File: config.mk
export PLATFORM = asap7
export DESIGN_NAME = mac_lookup_scheduler
export DESIGN_NICKNAME = d
export VERILOG_FILES = /design/src/rtl/mac_lookup_scheduler.sv
export SDC_FILE = /design/constraint.sdc
export NUM_CORES = 1
export LEC_CHECK = 0
export ABC_AREA = 1
export BUFFER_PORTS_ARGS = -buffer_cell BUFx2_ASAP7_75t_R
export CORE_ASPECT_RATIO = 1.2
export CORE_MARGIN = 1.5
export CORE_UTILIZATION = 25
export CORNER = BC
export CTS_CLUSTER_SIZE = 24
export DETAILED_ROUTE_END_ITERATION = 16
export MAX_ROUTING_LAYER = M5
export SETUP_SLACK_MARGIN = 2.0
export SYNTH_ARGS = -nofsm -noshare
export SYNTH_HDL_FRONTEND = slang
export SYNTH_SLANG_ARGS = --single-unit
File: constraint.sdc
# times in ps, capacitances in fF
create_clock -name clk -period 360 [get_ports clk]
set_input_delay 18 -clock clk [delete_from_list [all_inputs] [get_ports clk]]
set_output_delay 18 -clock clk [all_outputs]
set_load 2 [all_outputs]
File: src/rtl/mac_lookup_scheduler.sv
// Round-robin front end: N per-port header FIFOs share one MAC-learning lookup engine.
// Latency: valid seen in IDLE -> pop + lu_en next cycle; engine done -> rsp strobe next cycle.
// Backpressure: stalls in IDLE while the engine is busy; one lookup outstanding; flood result on timeout.
module mac_lookup_scheduler #(
  parameter int P_NUM_PORTS  = 4,
  parameter int P_MAC_WIDTH  = 48,
  parameter int P_PORT_WIDTH = 3,
  parameter int P_TIMEOUT    = 64,
  parameter int P_FLOOD_CODE = 4
) (
  input  logic                                                    clk,
  input  logic                                                    reset,
  input  logic [P_NUM_PORTS-1:0]                                  req_valid_i,
  input  logic [P_NUM_PORTS*(2*P_MAC_WIDTH+P_PORT_WIDTH)-1:0]     req_data_i,
  output logic [P_NUM_PORTS-1:0]                                  req_pop_o,
  input  logic                                                    lu_busy_i,
  output logic                                                    lu_en_o,
  output logic [P_MAC_WIDTH-1:0]                                  lu_src_mac_o,
  output logic [P_MAC_WIDTH-1:0]                                  lu_dst_mac_o,
  output logic [P_PORT_WIDTH-1:0]                                 lu_src_port_o,
  input  logic                                                    lu_done_i,
  input  logic [P_PORT_WIDTH-1:0]                                 lu_dst_port_i,
  output logic [P_NUM_PORTS-1:0]                                  rsp_done_o,
  output logic [P_PORT_WIDTH-1:0]                                 rsp_dst_port_o,
  output logic [15:0]                                             timeout_cnt_o
);

  localparam int TAG_W = (P_NUM_PORTS > 1) ? $clog2(P_NUM_PORTS) : 1;
  localparam int HDR_W = 2*P_MAC_WIDTH + P_PORT_WIDTH;
  localparam int TMR_W = (P_TIMEOUT > 1) ? $clog2(P_TIMEOUT) : 1;
  localparam logic [TAG_W-1:0]        LAST_RST = TAG_W'(P_NUM_PORTS-1);
  localparam logic [TMR_W-1:0]        TMR_LAST = TMR_W'(P_TIMEOUT-1);
  localparam logic [P_PORT_WIDTH-1:0] FLOOD    = P_PORT_WIDTH'(P_FLOOD_CODE);

  typedef enum logic [1:0] {
    S_IDLE  = 2'd0,
    S_ISSUE = 2'd1,
    S_WAIT  = 2'd2
  } state_t;

  state_t                  state;
  state_t                  state_nxt;
  logic [HDR_W-1:0]        hdr [P_NUM_PORTS];
  logic [TAG_W-1:0]        last_grant;
  logic [TAG_W-1:0]        tag;
  logic [TAG_W-1:0]        grant;
  logic [TMR_W-1:0]        timer;
  logic                    take;
  logic                    done_hit;
  logic                    timeout_hit;
  logic [P_NUM_PORTS-1:0]  pop_nxt;
  logic                    en_nxt;
  logic [P_NUM_PORTS-1:0]  rsp_nxt;
  logic [P_PORT_WIDTH-1:0] rsp_dst_nxt;

  // Header layout per port slice, MSB first: {src_mac, dst_mac, src_port}.
  for (genvar p = 0; p < P_NUM_PORTS; p++) begin : g_slice
    assign hdr[p] = req_data_i[p*HDR_W +: HDR_W];
  end

  // Nearest valid port after the last grant, wrapping. Scanned far-to-near so the
  // nearest hit is the final assignment.
  function automatic logic [TAG_W-1:0] rr_pick(input logic [P_NUM_PORTS-1:0] v,
                                               input logic [TAG_W-1:0]       last);
    logic [TAG_W-1:0] pick;
    logic [TAG_W-1:0] idx;
    pick = last;
    for (int i = P_NUM_PORTS; i >= 1; i--) begin
      idx = TAG_W'((int'(last) + i) % P_NUM_PORTS);
      if (v[idx]) pick = idx;
    end
    return pick;
  endfunction

  assign grant       = rr_pick(req_valid_i, last_grant);
  assign take        = (state == S_IDLE) && (|req_valid_i) && !lu_busy_i;
  assign done_hit    = (state == S_WAIT) && lu_done_i;
  assign timeout_hit = (state == S_WAIT) && !lu_done_i && (timer == TMR_LAST);

  // State register.
  always_ff @(posedge clk) begin
    if (!reset) state <= S_IDLE;
    else        state <= state_nxt;
  end

  // Next-state: one issue cycle, then wait for done or timeout; done wins on a tie.
  always_comb begin
    state_nxt = state;
    case (state)
      S_IDLE:  if (take) state_nxt = S_ISSUE;
      S_ISSUE: state_nxt = S_WAIT;
      S_WAIT:  if (done_hit || timeout_hit) state_nxt = S_IDLE;
      default: state_nxt = S_IDLE;
    endcase
  end

  // Next values of the registered strobes; the grant decided in IDLE pops and
  // starts the engine in the ISSUE cycle that follows.
  always_comb begin
    pop_nxt        = '0;
    rsp_nxt        = '0;
    rsp_dst_nxt    = '0;
    en_nxt         = take;
    pop_nxt[grant] = take;
    rsp_nxt[tag]   = done_hit || timeout_hit;
    if (done_hit)         rsp_dst_nxt = lu_dst_port_i;
    else if (timeout_hit) rsp_dst_nxt = FLOOD;
  end

  // Output registers, grant bookkeeping, wait timer and timeout counter.
  always_ff @(posedge clk) begin
    if (!reset) begin
      req_pop_o      <= '0;
      lu_en_o        <= 1'b0;
      rsp_done_o     <= '0;
      rsp_dst_port_o <= '0;
      lu_src_mac_o   <= '0;
      lu_dst_mac_o   <= '0;
      lu_src_port_o  <= '0;
      timeout_cnt_o  <= '0;
      last_grant     <= LAST_RST;
      tag            <= '0;
      timer          <= '0;
    end else begin
      req_pop_o      <= pop_nxt;
      lu_en_o        <= en_nxt;
      rsp_done_o     <= rsp_nxt;
      rsp_dst_port_o <= rsp_dst_nxt;
      if (take) begin
        lu_src_mac_o  <= hdr[grant][HDR_W-1 -: P_MAC_WIDTH];
        lu_dst_mac_o  <= hdr[grant][P_PORT_WIDTH +: P_MAC_WIDTH];
        lu_src_port_o <= hdr[grant][P_PORT_WIDTH-1:0];
        tag           <= grant;
        last_grant    <= grant;
      end
      if (state == S_ISSUE)     timer <= '0;
      else if (state == S_WAIT) timer <= timer + 1'b1;
      if (timeout_hit && (timeout_cnt_o != 16'hFFFF))
        timeout_cnt_o <= timeout_cnt_o + 16'd1;
    end
  end

endmodule

File: asap7_excerpts/config.mk
# From asap7/config.mk (excerpt)
# The design's config.mk overrides what is set with ?=.
export DONT_USE_CELLS          = *x1p*_ASAP7* *xp*_ASAP7*
export DONT_USE_CELLS          += SDF* ICG*
export PLACE_DENSITY ?= 0.60
export MIN_ROUTING_LAYER       ?= M2
export MIN_CLK_ROUTING_LAYER   ?= M4
export MAX_ROUTING_LAYER       ?= M7
File: asap7_excerpts/tech.lef
# From asap7/lef/asap7_tech_1x_201209.lef (excerpt)
LAYER M1
  TYPE ROUTING ;
  DIRECTION VERTICAL ;
  PITCH 0.036 ;
  WIDTH 0.018 ;
END M1
LAYER M2
  TYPE ROUTING ;
  DIRECTION HORIZONTAL ;
  WIDTH 0.018 ;
  PITCH 0.045 0.036 ;
END M2
LAYER M3
  TYPE ROUTING ;
  DIRECTION VERTICAL ;
  PITCH 0.036 ;
  WIDTH 0.018 ;
END M3
LAYER M4
  TYPE ROUTING ;
  DIRECTION HORIZONTAL ;
  PITCH 0.048 ;
  WIDTH 0.024 ;
END M4
LAYER M5
  TYPE ROUTING ;
  DIRECTION VERTICAL ;
  PITCH 0.048 ;
  WIDTH 0.024 ;
END M5
LAYER M6
  TYPE ROUTING ;
  DIRECTION HORIZONTAL ;
  PITCH 0.064 ;
  WIDTH 0.032 ;
END M6
LAYER M7
  TYPE ROUTING ;
  DIRECTION VERTICAL ;
  PITCH 0.064 ;
  WIDTH 0.032 ;
  TYPE ROUTING ;
  DIRECTION VERTICAL ;
END M7
# From asap7/lef/asap7sc7p5t_28_R_1x_220121a.lef (excerpt)
SITE asap7sc7p5t
  CLASS CORE ;
  SIZE 0.054 BY 0.270 ;
END asap7sc7p5t
File: asap7_excerpts/setRC.tcl
# From asap7/setRC.tcl (excerpt)
# kohm/um and fF/um, for estimates until the routed wires are extracted.
set_layer_rc -layer M2 -resistance 4.62311E-02 -capacitance 1.84542E-01
set_layer_rc -layer M3 -resistance 3.63251E-02 -capacitance 1.53955E-01
set_layer_rc -layer M4 -resistance 2.03083E-02 -capacitance 1.89434E-01
set_layer_rc -layer M5 -resistance 1.93005E-02 -capacitance 1.71593E-01
set_layer_rc -layer M6 -resistance 1.18619E-02 -capacitance 1.76146E-01
set_layer_rc -layer M7 -resistance 1.25311E-02 -capacitance 1.47030E-01
set_wire_rc -signal -resistance 3.23151E-02 -capacitance 1.73323E-01
set_wire_rc -clock -resistance 5.13971E-02 -capacitance 1.44549E-01
File: asap7_excerpts/cells.lib
/* An excerpt, not the whole library; the values are those that the flow read. Cells: for some kinds
   of gate, the type with the most instances after synthesis (run 1). Some cells of the worst setup
   path after synthesis (run 1) are included. Delay tables are given for some arcs of that path.
   Units and nominal conditions, the same in each file, are given once. Other cells, attributes and
   tables are omitted. */
/* asap7/lib/NLDM/asap7sc7p5t_AO_RVT_FF_nldm_211120.lib.gz */
library (asap7sc7p5t_AO_RVT_FF_nldm_211120) {
  delay_model : table_lookup;
  capacitive_load_unit (1,ff);
  leakage_power_unit : "1pW";
  time_unit : "1ps";
  voltage_unit : "1V";
  input_threshold_pct_fall : 50;
  input_threshold_pct_rise : 50;
  nom_temperature : 0;
  nom_voltage : 0.77;
  output_threshold_pct_fall : 50;
  output_threshold_pct_rise : 50;
  slew_lower_threshold_pct_fall : 10;
  slew_lower_threshold_pct_rise : 10;
  slew_upper_threshold_pct_fall : 90;
  slew_upper_threshold_pct_rise : 90;
  operating_conditions (PVT_0P77V_0C) {
    process : 1;
    temperature : 0;
    voltage : 0.77;
  }
  cell (AOI21x1_ASAP7_75t_R) {
    area : 0.11664;
    leakage_power () {
      value : 80.7926;
    }
    pin (Y) {
      direction : output;
      function : "(!A1 * !B) + (!A2 * !B)";
    }
    pin (A1) {
      direction : input;
      capacitance : 1.23979;
    }
    pin (A2) {
      direction : input;
      capacitance : 1.08977;
    }
    pin (B) {
      direction : input;
      capacitance : 1.24162;
    }
  }
}
/* asap7/lib/NLDM/asap7sc7p5t_INVBUF_RVT_FF_nldm_220122.lib.gz */
library (asap7sc7p5t_INVBUF_RVT_FF_nldm_211120) {
  cell (INVx1_ASAP7_75t_R) {
    area : 0.04374;
    leakage_power () {
      value : 32.6162;
    }
    pin (Y) {
      direction : output;
      function : "!A";
    }
    pin (A) {
      direction : input;
      capacitance : 0.683716;
    }
  }
}
/* asap7/lib/NLDM/asap7sc7p5t_OA_RVT_FF_nldm_211120.lib.gz */
library (asap7sc7p5t_OA_RVT_FF_nldm_211120) {
  cell (OAI21x1_ASAP7_75t_R) {
    area : 0.11664;
    leakage_power () {
      value : 91.5746;
    }
    pin (Y) {
      direction : output;
      function : "(!A1 * !A2) + (!B)";
    }
    pin (A1) {
      direction : input;
      capacitance : 1.23921;
    }
    pin (A2) {
      direction : input;
      capacitance : 1.07892;
    }
    pin (B) {
      direction : input;
      capacitance : 1.37889;
    }
  }
}
/* asap7/lib/NLDM/asap7sc7p5t_SIMPLE_RVT_FF_nldm_211120.lib.gz */
library (asap7sc7p5t_SIMPLE_RVT_FF_nldm_250407) {
  lu_table_template (delay_template_7x7) {
    variable_1 : input_net_transition;
    variable_2 : total_output_net_capacitance;
  }
  cell (AND3x1_ASAP7_75t_R) {
    area : 0.08748;
    pin (Y) {
      direction : output;
      function : "(A * B * C)";
      timing () {
        related_pin : "A";
        timing_sense : positive_unate;
        timing_type : combinational;
        cell_fall (delay_template_7x7) {
          index_1 ("5, 10, 20, 40, 80, 160, 320");
          index_2 ("0.72, 1.44, 2.88, 5.76, 11.52, 23.04, 46.08");
          values ( \
            "10.2643, 12.181, 15.6693, 22.3972, 35.7342, 62.3396, 115.561", \
            "11.8677, 13.7837, 17.2888, 24.019, 37.3569, 63.9926, 117.178", \
            "14.2767, 16.2625, 19.8274, 26.5819, 39.934, 66.5519, 119.776", \
            "17.5378, 19.602, 23.245, 30.0465, 43.4388, 70.0801, 123.268", \
            "21.8646, 24.0818, 27.8221, 34.6348, 48.0665, 74.7831, 128.002", \
            "27.556, 30.0225, 34.002, 40.9646, 54.3476, 81.0568, 134.278", \
            "34.7785, 37.6748, 42.1804, 49.4959, 62.9972, 89.7097, 142.949" \
          );
        }
      }
    }
    pin (A) {
      direction : input;
      capacitance : 0.653322;
    }
    pin (B) {
      direction : input;
      capacitance : 0.612447;
    }
    pin (C) {
      direction : input;
      capacitance : 0.645417;
    }
  }
  cell (NAND2x2_ASAP7_75t_R) {
    area : 0.1458;
    pin (Y) {
      direction : output;
      function : "(!A) + (!B)";
      timing () {
        related_pin : "B";
        timing_sense : negative_unate;
        timing_type : combinational;
        cell_rise (delay_template_7x7) {
          index_1 ("5, 10, 20, 40, 80, 160, 320");
          index_2 ("1.44, 2.88, 5.76, 11.52, 23.04, 46.08, 92.16");
          values ( \
            "6.34255, 8.44249, 12.4331, 20.1678, 35.4578, 65.9191, 126.773", \
            "7.92297, 10.0419, 14.0515, 21.8378, 37.182, 67.673, 128.519", \
            "10.1703, 12.9648, 17.418, 25.23, 40.6147, 71.1516, 132.055", \
            "13.4707, 17.103, 22.9483, 32.1045, 47.5638, 78.1597, 139.102", \
            "18.4065, 23.1983, 30.8732, 42.9056, 61.3501, 92.3147, 153.208", \
            "26.0384, 32.2279, 42.4121, 58.3301, 82.613, 119.963, 181.664", \
            "38.362, 46.5426, 59.8287, 80.7345, 113.105, 162.384, 237.035" \
          );
        }
      }
    }
    pin (A) {
      direction : input;
      capacitance : 2.09909;
    }
    pin (B) {
      direction : input;
      capacitance : 2.22176;
    }
  }
  cell (NOR2x2_ASAP7_75t_R) {
    area : 0.1458;
    pin (Y) {
      direction : output;
      function : "(!A * !B)";
      timing () {
        related_pin : "B";
        timing_sense : negative_unate;
        timing_type : combinational;
        cell_rise (delay_template_7x7) {
          index_1 ("5, 10, 20, 40, 80, 160, 320");
          index_2 ("1.44, 2.88, 5.76, 11.52, 23.04, 46.08, 92.16");
          values ( \
            "6.09016, 8.06951, 11.8775, 19.3542, 34.1921, 63.8194, 123.039", \
            "7.48035, 9.57951, 13.4041, 20.9057, 35.7729, 65.4195, 124.63", \
            "9.25752, 12.0381, 16.54, 24.08, 38.9748, 68.6449, 127.871", \
            "11.6423, 15.2468, 21.14, 30.3126, 45.4381, 75.0007, 134.34", \
            "14.76, 19.5049, 27.2185, 39.2934, 57.8292, 88.1072, 147.358", \
            "18.9692, 25.131, 35.1373, 51.0353, 75.4672, 112.901, 173.518", \
            "24.5708, 32.5985, 45.5831, 66.4232, 98.5469, 147.987, 223.113" \
          );
        }
      }
    }
    pin (A) {
      direction : input;
      capacitance : 2.10831;
    }
    pin (B) {
      direction : input;
      capacitance : 2.22658;
    }
  }
}
/* asap7/lib/NLDM/asap7sc7p5t_SEQ_RVT_FF_nldm_220123.lib */
library (asap7sc7p5t_SEQ_RVT_FF_nldm_220123) {
  cell (DFFHQNx1_ASAP7_75t_R) {
    area : 0.2916;
    leakage_power () {
      value : 150.698;
    }
    pin (QN) {
      direction : output;
      function : "IQN";
    }
    pin (CLK) {
      direction : input;
      capacitance : 0.52201;
    }
    pin (D) {
      direction : input;
      capacitance : 0.62135;
    }
    ff (IQN,IQNN) {
      clocked_on : "CLK";
      next_state : "!D";
    }
  }
}
Word-level counts from Yosys, hierarchy flattened:

Cells that the tools add are included.

* $add $sub $neg: 6
* $lt $le $gt $ge: 9
* equality and inequality tests: 6
* multiplexer cells: 24
* bitwise gates (word level): 4
* reductions and logical operators: 15

Operators by type and width (count)
* $bmux 99 s2: 1
* $mux 99: 2
* $lt 2x3->1 const B: 6
* $add 16x1->16 const B: 1
* $ne 16x16->1 const B: 1
* $mux 2: 6
* $and 4x4->4: 2
* $bmux 1 s2: 4
* $logic_and 1x1->1: 8
* $add 6x1->6 const B: 1
* $eq 6x6->1 const B: 1
* $mux 1: 6
* $mux 3: 2
* $pmux 2 s3: 1
* $add 2x1->2 const B: 2
* $add 2x2->2 const B: 2
* $demux 1 s2: 2
* $ge 2x1->1 const B: 2
* $reduce_or 4->1: 1
* $ge 3x3->1 const B: 1
* $not 2->3: 1
* $eq 2x1->1 const B: 1
* $eq 2x2->1 const B: 1
* $logic_not 1->1: 2
* other kinds (7): 7

* register bits after elaboration: 139
* input port bits: 407
* output and inout bits: 127
* word-level logic and storage cells: 76

Logic depth before layout (Yosys ltp):

Gate-level depths: netlist (run 1).

* depth in word-level cells: 12
* mapped depth: 14
* depth with buffers taken out: 11

Least setup slack after synthesis (run 1):

OpenSTA, ideal clock, no wires.

* kind: reg2reg
* start: register timeout_cnt_o[0]
* end: register timeout_cnt_o[14]
* setup time: 11.6 ps
* arrival: 249.1 ps
* required time: 348.4 ps
* setup slack: 99.3 ps
* stages on the path, launching flop included: 13
* path buffers: 1
* period minus slack after synthesis: 260.7 ps
* cell sequence: DFFHQNx1 > NOR2x1 > AND2x2 > NAND2x2 > NOR2x1 > NAND2x1 > NOR2x2 > AND3x1 > NOR2x2 > INVx2 > BUFx6f > NAND2x1 > AOI21x1

* word-level cells in the longest chain between the ends: 2
* elaborated cells on any way between the ends: 3
* classes of those cells: add/sub (1); eq/ne (1); reduce/logical (1)

Ends and longest elaborated chain
* start, declared: RTL line 25 `output logic [15:0] timeout_cnt_o`
* start signal, assigned: RTL line 139 `timeout_cnt_o <= timeout_cnt_o + 16'd1;`
* parallel branches: the longest is 2 deep, another holds $add 16x1->16

Parallel ways; which one is timed is not known.
A chain may end at the register's enable or synchronous reset.

Worst setup path in the final report (run 1):

* start: register last_grant[0]
* end: register lu_src_mac_o[22]

* word-level cells in the longest chain between the ends: 11
* elaborated cells on any way between the ends: 20
* classes of those cells: add/sub (4); mux (15); bitwise (1)

Ends and longest elaborated chain
* start, declared: RTL line 44 `logic [TAG_W-1:0] last_grant;`
* start signal, assigned: RTL line 134 `last_grant <= grant;`
* $add 2x1->2: RTL line 69 `idx = TAG_W'((int'(last) + i) % P_NUM_PORTS);`
* $bmux 1 s2: RTL line 70 `if (v[idx]) pick = idx;`
* $mux 1 (implied by the code): RTL line 70
* $mux 2 (3 in a row): RTL line 70
* $mux 2 (*): RTL line 70
* $not 2->3 (implied by the code) (*): RTL line 130 `lu_src_mac_o <= hdr[grant][HDR_W-1 -: P_MAC_WIDTH];`
* $bmux 99 s2 (*): RTL line 130
* $mux 99 (*) (2 in a row)
* end signal, assigned: RTL line 130
* end, declared: RTL line 18 `output logic [P_MAC_WIDTH-1:0] lu_src_mac_o,`

Every way passes the cells marked *; elsewhere a longest branch is shown, timed or not. The select of a mux whose other input is x is not followed.

Cells and area after synthesis (run 1), for the excerpt's cell types:

Instances and area
* OAI21x1: count 408, total area 47.589 µm²
* AOI21x1: count 318, total area 37.092 µm²
* INVx1: count 156, total area 6.823 µm²
* DFFHQNx1: count 139, total area 40.532 µm²
* AND3x1: count 21, total area 1.837 µm²
* NOR2x2: count 5, total area 0.729 µm²
* NAND2x2: count 1, total area 0.146 µm²
* other types (18): count 453, total area 39.978 µm²
* all cells: count 1501, total area 174.727 µm²

Worst setup path after synthesis (run 1), arc by arc:

OpenSTA, ideal clock, no wires.

* kind: reg2reg
* clock arrival at the launching flip-flop: 0.0 ps

Arcs
* DFFHQNx1: timing arc CLK -> QN, edge in and out rise -> rise, input transition 0.0 ps, load 3.73 fF, arc delay 43.7 ps, output arrival 43.7 ps
* NOR2x1: timing arc A -> Y, edge in and out rise -> fall, input transition 30.7 ps, load 2.87 fF, arc delay 19.5 ps, output arrival 63.2 ps
* AND2x2: timing arc A -> Y, edge in and out fall -> fall, input transition 23.2 ps, load 3.46 fF, arc delay 23.7 ps, output arrival 86.9 ps
* NAND2x2: timing arc B -> Y, edge in and out fall -> rise, input transition 12.3 ps, load 3.26 fF, arc delay 11.3 ps, output arrival 98.2 ps
* NOR2x1: timing arc B -> Y, edge in and out rise -> fall, input transition 19.4 ps, load 3.40 fF, arc delay 16.7 ps, output arrival 114.8 ps
* NAND2x1: timing arc B -> Y, edge in and out fall -> rise, input transition 24.3 ps, load 3.15 fF, arc delay 19.2 ps, output arrival 134.0 ps
* NOR2x2: timing arc B -> Y, edge in and out rise -> fall, input transition 24.5 ps, load 7.11 fF, arc delay 18.4 ps, output arrival 152.5 ps
* AND3x1: timing arc A -> Y, edge in and out fall -> fall, input transition 26.5 ps, load 2.22 fF, arc delay 19.3 ps, output arrival 171.8 ps
* NOR2x2: timing arc B -> Y, edge in and out fall -> rise, input transition 13.5 ps, load 8.53 fF, arc delay 18.1 ps, output arrival 189.9 ps
* INVx2: timing arc A -> Y, edge in and out rise -> fall, input transition 29.4 ps, load 7.81 fF, arc delay 18.9 ps, output arrival 208.7 ps
* BUFx6f: timing arc A -> Y, edge in and out fall -> fall, input transition 24.8 ps, load 10.81 fF, arc delay 21.6 ps, output arrival 230.3 ps
* NAND2x1: timing arc B -> Y, edge in and out fall -> rise, input transition 13.0 ps, load 1.22 fF, arc delay 10.1 ps, output arrival 240.4 ps
* AOI21x1: timing arc A1 -> Y, edge in and out rise -> fall, input transition 17.0 ps, load 0.62 fF, arc delay 8.7 ps, output arrival 249.1 ps

* arrival: 249.1 ps
* required time: 348.4 ps
* setup slack: 99.3 ps

==> results of run 1 <==
==> Yosys cell counts <==
library cell / count
BUFx6f: 7
AND2x2: 9
INVx1: 156
AND4x1: 6
INVx3: 1
NOR2x1: 127
INVx2: 1
AO21x1: 109
BUFx4: 4
NAND2x1: 37
DFFHQNx1: 139
BUFx4f: 5
AOI21x1: 318
OR3x1: 1
AND3x1: 21
OA21x2: 4
XOR2x2: 9
OAI21x1: 408
NOR2x2: 5
OR2x2: 1
BUFx2: 91
BUFx5: 8
NAND3x1: 1
NAND2x2: 1
BUFx3: 32
==> where the power goes <==
part / total (mW) / internal [mW] / switching, mW
sequential: 0.736 / 0.694 / 0.0421
combinational: 2.88 / 1.32 / 1.56
clock: 0.832 / 0.495 / 0.336
==> registers in the layout, summed over array words and instances, names as in the netlist <==
name	flops
tag	2
state	2
lu_dst_mac_o	48
lu_en_o	1
req_pop_o	4
rsp_done_o	4
lu_src_mac_o	48
timeout_cnt_o	16
timer	6
last_grant	2
rsp_dst_port_o	3
lu_src_port_o	3
==> stage by stage <==
stage          setup TNS (ps)  worst slack [ps]
2_1_floorplan               0              99.3
4_1_cts                     0              4.98
3_5_place_dp                0              39.2
3_3_place_gp                0              45.3
5_1_grt                 -3.19             -1.78
6_report                    0              3.49
==> worst min path at each step <==
stage,from,endpoint,slack (ps),cells past startpoint
after detailed placement,lu_dst_port_i[0],rsp_dst_port_o[0],33,2
after CTS,lu_done_i,rsp_dst_port_o[1],-23,3
after global placement,lu_dst_port_i[0],rsp_dst_port_o[0],33,2
final,req_data_i[156],lu_src_mac_o[6],1,7
after global routing,req_data_i[41],lu_dst_mac_o[38],0.01,7
after floorplan,lu_done_i,rsp_dst_port_o[0],18,1
==> cell type report <==
cell class | instances | area [um2] | area share
Timing Repair Buffer | 1364 | 103 | 0.368
Clock buffer | 19 | 5.66 | 0.0202
Sequential cell | 139 | 40.5 | 0.145
Multi-Input combinational cell | 1057 | 115 | 0.411
Inverter | 158 | 7.01 | 0.0251
Tap cell | 212 | 6.18 | 0.0221
Clock inverter | 13 | 2.52 | 0.00901
==> critical path: stages, from the launching register on <==
cell and delay, ps:
DFFHQNx2 56, XOR2x2 34, INVx1 12, NOR2x1 17
NOR2x2 14, BUFx3 16, AOI21x1 14, BUFx6f 22
BUFx10 27, OAI21x1 10, BUFx2 17, AOI21x1 8
BUFx2 17, NOR2x1 7, BUFx2 14, AOI21x1 8
BUFx2 17
==> per-layer routing <==
metal / global-route usage / vias to the layer above
M7: - / -
M4: 0.0321 / 375
M1: - / 7555
M5: 0.0499 / 0
M6: - / 0
M2: 0.185 / 10100
M3: 0.182 / 1249
==> repair_timing <==
| action | 4_1_cts | 5_1_grt |
|---|---|---|
| setup buffers | 0 | 12 |
| hold buffers | 444 | 305 |
| gates resized for setup | 0 | 11 |
| setup endpoints to repair | 0 | 77 |
| endpoints found under the hold margin | 117 | 90 |
==> kinds of logic after synthesis <==
| logic type | after synthesis | synth area share |
|---|---|---|
| xor gates and xnor gates | 9 | 0.00826 |
| and+or+nand+nor | 209 | 0.108 |
| buffers and inverters | 305 | 0.111 |
| DFF | 139 | 0.232 |
| AOI/OAI and AO/OA | 839 | 0.542 |
==> impl_metrics.py, run 1 <==
metrics = {
    "synth": {
        "ys_ff_latch": 139,
        "ys_types": 25,
        "synth_largest_area_cell": "OAI21x1",
        "synth_area_um2": 175,
        "syn-num-nets": 1908,
        "avgSynthCellArea_um2": 0.116,
        "synth-warning-count": 1,
        "synth_cells": 1501,
        "ys_seq_area_frac": 0.232,
        "synth_top_area_frac": 0.272,
        "synthTopCellsByArea": "OAI21x1 (27%), DFFHQNx1 (23%), AOI21x1 (21%)",
    },
    "clock_tree": {
        "cts-root-buf": "BUFx8",
        "cts_max_level": 4,
        "clk_pin_slew_ps": 12,
        "clk_latency_ps": 74,
        "cts_sinks": 139,
        "cts_buffers": 17,
        "cts_tree": "built",
        "clock_path_buffers": 2,
    },
    "status": {
        "status": "complete, no violations",
    },
    "cells_and_area": {
        "syn_to_final_growth_pct": 60.2,
        "mostFrequentLayoutCell": "BUFx2",
        "n_fill_cell": 3221,
        "drive_gt1_frac": 0.521,
        "antenna_cells": 0,
        "fin_util": 0.406,
        "stdcell_count": 2962,
        "finalInstanceArea_um2": 280,
        "fin_nets": 3144,
        "final_cell_mix": "BUFx2 (1280), OAI21x1 (408), AOI21x1 (318), INVx1 (153), DFFHQNx1 (138)",
    },
    "drt": {
        "wl_m2_um": 2380,
        "wl_m3_um": 3420,
        "routed.top_layer": "M5",
        "via_per_inst": 6.51,
        "final_antenna_net_count": 0,
        "drc": 0,
        "routedWlPerCell_um": 2.36,
        "drt_iter0_drc": 292,
        "routed-wl-m4_um": 652,
        "dr.pass1.iters": 5,
        "wl_um": 6990,
        "vias": 19300,
    },
    "critical_path": {
        "reg2reg_from": "last_grant[0]",
        "cp-startpoint": "last_grant[0]",
        "timing_worst_setup_path_type": "register to register",
        "crit_required_ps": 417,
        "endpoint": "lu_src_mac_o[22]",
        "cp-end-kind": "register",
        "rr_worst_depth": 16,
        "r2r_setup_slack_ps": 3,
        "start_kind": "register",
        "critPathMaxFanout": 34,
        "arrival_ps": 414,
        "worst_r2r_endpoint": "lu_src_mac_o[22]",
    },
    "sta": {
        "hold_viol_final": 0,
        "period_needed_ps": 357,
        "grt_setup_unrepaired": "yes",
        "min_period_over_period": 0.990,
        "hold_ws_ps": 1.34,
        "slew_headroom": 0.541,
        "fmax_ghz": 2.80,
        "worst_pin_slew_ps": 147,
        "maxSlewViolCount": 0,
        "clock_skew_ps": 19.9,
        "setup_viol": 0,
    },
    "place": {
        "place_congestion": 0.644,
        "place_inst": 2170,
        "portBuffers": 533,
        "postPlaceCellArea_um2": 215,
        "hpwl_um": 5080,
    },
    "die": {
        "dieWidth_um": 27.1,
        "ios": 534,
        "initial_utilization": 0.253,
        "core_area_um2": 689,
        "dieArea_um2": 867,
        "chipHeight_um": 32.0,
        "rows": 106,
    },
    "power": {
        "power_density_mw_per_mm2": 15900,
        "p_total_mw": 4.45,
        "leakage_nw": 163,
        "ir_worst_vdd_mv": 4.72,
    },
    "min_path": {
        "hold_path.class": "input pin to register",
    },
    "run": {
        "cap_violations": 0,
    },
    "global_routing": {
        "grt_usage": 0.119,
        "grt_pass1_wl_um": 9920,
        "grt_max_degree": 54,
        "first_global_vias": 17600,
        "overflow": 0,
    },
}
No activity file was read; power rests on OpenSTA's default activity.
==> run 2: changes to the inputs <==
--- a/config.mk
+++ b/config.mk
@@ -13,7 +13,6 @@
 export CORNER = BC
 export CTS_CLUSTER_SIZE = 24
 export DETAILED_ROUTE_END_ITERATION = 16
-export MAX_ROUTING_LAYER = M5
 export SETUP_SLACK_MARGIN = 2.0
 export SYNTH_ARGS = -nofsm -noshare
 export SYNTH_HDL_FRONTEND = slang
==> run 2 against run 1 <==
Setup slack improved by 0.54 ps. Worst hold slack worse by 0.84 ps. Critical path depth increased by 2. Via count down 0.90%. Sequential share of layout area increased by 0.25 points. Clock power rose by 3.6%. Global-route usage decreased by 2.9 points. Sequential cell count unchanged. Register-to-register slack about the same. Final cell count is 2.3% lower.
==> impl_metrics.py, run 2 (synthesis gave the netlist of run 1 again) <==
metrics = {
    "status": {
        "status": "complete, no violations",
    },
    "sta": {
        "fin_ws_ps": 4.03,
        "grt_setup_unrepaired": "yes",
        "setup_viol": 0,
        "fmax_ghz": 2.81,
        "min_period_over_period": 0.989,
        "period_needed_ps": 356,
        "maxSlewViolCount": 0,
        "hold_viol_final": 0,
        "worst_pin_slew_ps": 289,
        "clock_skew_ps": 14.3,
        "slew_headroom": 0.0957,
    },
    "cells_and_area": {
        "final_cell_mix": "BUFx2 (1222), OAI21x1 (408), AOI21x1 (318), INVx1 (152), DFFHQNx1 (138)",
        "largest_registers": "lu_dst_mac_o (48), lu_src_mac_o (48), timeout_cnt_o (16)",
        "multi_input_area_um2": 115,
        "syn_to_final_growth_pct": 57.5,
        "stdcell_count": 2895,
        "drive_gt1_frac": 0.509,
        "mostFrequentLayoutCell": "BUFx2",
        "seq_area_um2": 40.5,
        "antenna_cells": 0,
        "n_fill_cell": 3182,
        "fin_nets": 3077,
    },
    "clock_tree": {
        "clock_path_buffers": 2,
        "cts_tree": "built",
        "clk_latency_ps": 70,
        "cts-root-buf": "BUFx8",
        "cts_max_level": 4,
        "cts_sinks": 139,
        "clk_pin_slew_ps": 12,
        "cts_buffers": 17,
    },
    "min_path": {
        "hold_path.class": "input pin to register",
        "min_from": "req_data_i[113]",
        "hold_depth": 7,
    },
    "die": {
        "dieWidth_um": 27.1,
        "core_area_um2": 689,
        "ios": 534,
        "chipHeight_um": 32.0,
        "dieArea_um2": 867,
        "initial_utilization": 0.253,
        "rows": 106,
    },
    "place": {
        "place_inst": 2164,
        "dpl_worst_slack_ps": 45.4,
        "place_congestion": 0.580,
        "hpwl_um": 5030,
        "portBuffers": 533,
    },
    "drt": {
        "routed-wl-m4_um": 761,
        "wl_m2_um": 2230,
        "dr.pass1.iters": 4,
        "routedWlPerCell_um": 2.35,
        "final_antenna_net_count": 0,
        "via_per_inst": 6.60,
        "drt_iter0_drc": 246,
        "wl_um": 6810,
        "vias": 19100,
        "wl_m3_um": 3320,
        "drc": 0,
    },
    "critical_path": {
        "cp-startpoint": "last_grant[0]",
        "crit_required_ps": 416,
        "critPathMaxFanout": 15,
        "rr_worst_depth": 18,
        "timing_worst_setup_path_type": "register to register",
        "crit_path_top_delay_cell": "DFFHQNx2",
        "cp-end-kind": "register",
        "worstPathCellList": "BUFx3 -> NOR2x1 -> NOR2x1 -> NOR2x1 -> NOR2x2 -> OAI21x1 -> NOR2x2 -> BUFx3 -> BUFx12f -> BUFx6f -> OAI21x1 -> BUFx2 -> AOI21x1 -> BUFx2 -> NOR2x1 -> BUFx2 -> AOI21x1 -> BUFx2",
        "arrival_ps": 412,
        "start_kind": "register",
        "reg2reg_from": "last_grant[0]",
        "slowest_delay_ps": 58,
        "r2r_setup_slack_ps": 4,
    },
    "global_routing": {
        "grt_usage": 0.0905,
        "first_global_vias": 17400,
        "overflow": 0,
        "grt_pass1_wl_um": 9800,
        "grt_max_degree": 56,
    },
    "power": {
        "ir_worst_vdd_mv": 5.08,
        "power_density_mw_per_mm2": 16000,
        "leakage_nw": 161,
    },
    "run": {
        "cap_violations": 0,
    },
}
[run 2: cell types whose count changed in the layout (fill, tap and decap cells not counted), moves of 3 or more]
cell / previous run / this run
BUFx6f: 26 / 29
BUFx2: 1280 / 1222
BUFx12f: 2 / 5
CKINVDCx5p33: 4 / 1
INVx5: 4 / 1
INVx6: 1 / 4
BUFx3: 51 / 40
[run 2: area by class of cell]
class,instances,share of cell area
clock buffers,18,0.0209
multi-input cells,1057,0.418
flip-flops and latches,139,0.147
well taps,212,0.0225
repair buffers,1297,0.357
clock inverters,14,0.00906
inverters,158,0.0256
[run 2: final timing paths]
check | to
max | lu_dst_mac_o[26]
min | lu_dst_mac_o[11]
max reg2reg | lu_dst_mac_o[26]
min reg2reg | lu_dst_mac_o[47]
[run 2: worst max-delay path, delay by kind of cell (launching register included)]
| family | cells | cell delay (ps) |
|---|---|---|
| DFF | 1 | 58 |
| and+or+nand+nor | 6 | 78 |
| buffers and inverters | 8 | 147 |
| AOI/OAI and AO/OA | 4 | 38 |
[run 2: metrics by stage]
stage                     hold slack [ps]  instance area (um2)   util  setup TNS [ps]  total power [mW]
final                               0.505                  275  0.399               0              4.41
after global routing               -0.281                  275  0.399          -0.457              4.58
after CTS                           -24.5                  255  0.371               0              4.15
after detailed placement             33.0                  215  0.312               0              2.88
after global placement               33.8                  215  0.312               0              2.86
after floorplan                      18.1                  175      -               0              2.49
[run 2: report_power, final]
group	total, mW	internal, mW	switching [mW]	leakage [nW]
combinational	2.82	1.28	1.54	131
clock	0.862	0.509	0.353	7.31
sequential	0.736	0.694	0.0421	22.5
[run 2: routing by layer]
metal / up-vias / GRT usage / share of wire
M1: 7421 / - / -
M2: 9951 / 0.176 / 0.33
M3: 1350 / 0.181 / 0.49
M4: 381 / 0.0410 / 0.11
M5: 2 / 0.0447 / 0.074
M6: 0 / 0 / 0
M7: - / 0 / 0
[run 2: repair_timing]
item	in CTS	in global routing
hold buffers	441	258
setup endpoints to repair	0	76
hold endpoints to repair	115	77
setup buffers	0	8
gates resized for setup	0	20
==> run 3: changes to the inputs <==
--- a/config.mk
+++ b/config.mk
@@ -7,7 +7,6 @@
 export LEC_CHECK = 0
 export ABC_AREA = 1
 export BUFFER_PORTS_ARGS = -buffer_cell BUFx2_ASAP7_75t_R
-export CORE_ASPECT_RATIO = 1.2
 export CORE_MARGIN = 1.5
 export CORE_UTILIZATION = 25
 export CORNER = BC
==> run 3 against run 2 <==
The run now ends with negative setup slack unresolved. Wire length is 1.1% higher. Sequential share of layout area is 0.17 points higher. Setup slack worse by 4.2 ps. Core utilization is 0.60 points lower. Clock-buffer cell count stayed put. Global-route usage hardly changed. Worst hold slack better by 0.12 ps.
==> impl_metrics.py, run 3 (synthesis gave the netlist of run 1 again) <==
metrics = {
    "sta": {
        "setup_viol": 1,
        "setup_tns_ps": -0.183,
        "hold_ws_ps": 0.630,
        "clock_skew_ps": 6.38,
        "fin_ws_ps": -0.183,
        "hold_viol_final": 0,
        "slew_headroom": 0.134,
        "period_needed_ps": 360,
        "worst_pin_slew_ps": 277,
        "min_period_over_period": 1.00,
        "maxSlewViolCount": 0,
        "fmax_ghz": 2.78,
    },
    "min_path": {
        "hold_path.class": "input pin to register",
        "min_from": "req_data_i[27]",
        "min_to": "lu_dst_mac_o[24]",
        "hold_depth": 6,
    },
    "critical_path": {
        "slowest_delay_ps": 58,
        "arrival_ps": 417,
        "timing_worst_setup_path_type": "register to register",
        "start_kind": "register",
        "r2r_setup_slack_ps": -0.2,
        "crit_family": "buffers and inverters",
        "cp-startpoint": "last_grant[0]",
        "critPathMaxFanout": 35,
        "worstPathCellList": "BUFx6f -> AND2x2 -> NOR2x1 -> NOR2x1 -> NOR2x2 -> BUFx3 -> AOI21x1 -> BUFx3 -> BUFx10 -> OAI21x1 -> BUFx2 -> AOI21x1 -> BUFx2 -> NOR2x1 -> BUFx2 -> AOI21x1 -> BUFx2",
        "crit_required_ps": 417,
        "crit_path_top_delay_cell": "DFFHQNx2",
        "reg2reg_from": "last_grant[0]",
        "rr_worst_depth": 17,
        "cpMostUsedCell": "BUFx2",
        "worst_r2r_endpoint": "lu_dst_mac_o[35]",
        "cp-end-kind": "register",
        "crit_buf_inv": 8,
    },
    "die": {
        "dieWidth_um": 29.4,
        "ios": 534,
        "core_area_um2": 692,
        "dieArea_um2": 866,
        "chipHeight_um": 29.4,
        "initial_utilization": 0.253,
        "rows": 97,
    },
    "cells_and_area": {
        "syn_to_final_growth_pct": 55.6,
        "largest_registers": "lu_dst_mac_o (48), lu_src_mac_o (48), timeout_cnt_o (16)",
        "fin_util": 0.393,
        "finalInstanceArea_um2": 272,
        "mostFrequentLayoutCell": "BUFx2",
        "n_fill_cell": 3333,
        "multi_input_area_um2": 115,
        "seq_area_um2": 40.5,
        "antenna_cells": 0,
        "stdcell_count": 2851,
        "drive_gt1_frac": 0.495,
        "final_cell_mix": "BUFx2 (1140), OAI21x1 (408), AOI21x1 (318), INVx1 (153), DFFHQNx1 (138)",
        "fin_nets": 3002,
    },
    "drt": {
        "drt_iter0_drc": 189,
        "via_per_inst": 6.66,
        "routedWlPerCell_um": 2.42,
        "wl_um": 6890,
        "vias": 19000,
        "drc": 0,
        "dr.pass1.iters": 4,
        "final_antenna_net_count": 0,
    },
    "global_routing": {
        "grt_pass1_wl_um": 9870,
        "grt_max_degree": 78,
        "grt_usage": 0.0907,
        "overflow": 0,
        "first_global_vias": 17600,
    },
    "clock_tree": {
        "clock_path_buffers": 2,
        "cts_tree": "built",
        "clk_pin_slew_ps": 11,
        "clk_latency_ps": 63,
        "cts_buffers": 17,
        "cts-root-buf": "BUFx8",
        "cts_sinks": 139,
        "cts_max_level": 4,
    },
    "run": {
        "cap_violations": 0,
    },
    "power": {
        "p_int_mw": 2.42,
        "p_sw_frac": 0.442,
        "ir_worst_vdd_mv": 5.29,
        "p_sw_mw": 1.92,
        "clkPwrFrac": 0.197,
        "seq_power_share": 0.170,
        "p_total_mw": 4.34,
        "leakage_nw": 156,
        "combPwrFrac": 0.633,
        "power_density_mw_per_mm2": 16000,
    },
    "place": {
        "postPlaceCellArea_um2": 216,
        "place_congestion": 0.585,
        "dpl_worst_slack_ps": 12.7,
        "place_inst": 2191,
        "hpwl_um": 4990,
        "portBuffers": 533,
    },
    "status": {
        "status": "complete, but fails checks",
        "violations": "negative setup slack",
    },
}
-- run 3: cell types whose count changed in the layout (fill, tap and decap cells not counted), sizes merged --
cell / delta
BUF: -75
INV: -5
CKINVDC: +5
-- run 3: area by class of cell --
| type | count | share of cell area |
|---|---|---|
| inverters | 158 | 0.0258 |
| multi-input cells | 1057 | 0.423 |
| repair buffers | 1222 | 0.343 |
| clock inverters | 14 | 0.0128 |
| well taps | 243 | 0.0261 |
| clock buffers | 18 | 0.0211 |
| flip-flops and latches | 139 | 0.149 |
-- run 3: power by group through the flow --
stage	Clock [mW]	Combinational (mW)	Sequential, mW
global placement	0	2.12	0.753
CTS	0.873	2.52	0.736
floorplan	0	1.74	0.744
detailed placement	0	2.13	0.753
global route	0.892	2.87	0.739
finish	0.857	2.75	0.736
-- run 3: worst max-delay path by stage --
stage,end,slack [ps],cells past startpoint
floorplan,timeout_cnt_o[14],99,12
detailed placement,lu_dst_mac_o[32],13,12
global route,lu_dst_mac_o[35],-1,18
finish,lu_dst_mac_o[35],-0.2,17
global placement,lu_dst_mac_o[32],20,11
CTS,lu_src_mac_o[15],2,14
-- run 3: metal layers --
layer  wire length (um)  GRT usage  up-vias
M7                    0          0        -
M5                  492     0.0411        0
M1                    -          -     7271
M3                 3230      0.177     1347
M6                    0          0        0
M4                  805     0.0398      400
M2                 2360      0.186     9960
-- run 3: tightest hold or removal path: stages --
cell and delay [ps]:
BUFx2 12, OAI21x1 5, AOI21x1 8, NOR2x1 8, BUFx2 13, AOI21x1 6
-- run 3: timing repair --
action / 4_1_cts / 5_1_grt
setup buffers: 0 / 17
resized for setup: 0 / 9
setup endpoints to repair: 0 / 96
hold buffers: 445 / 163
endpoints found under the hold margin: 122 / 48
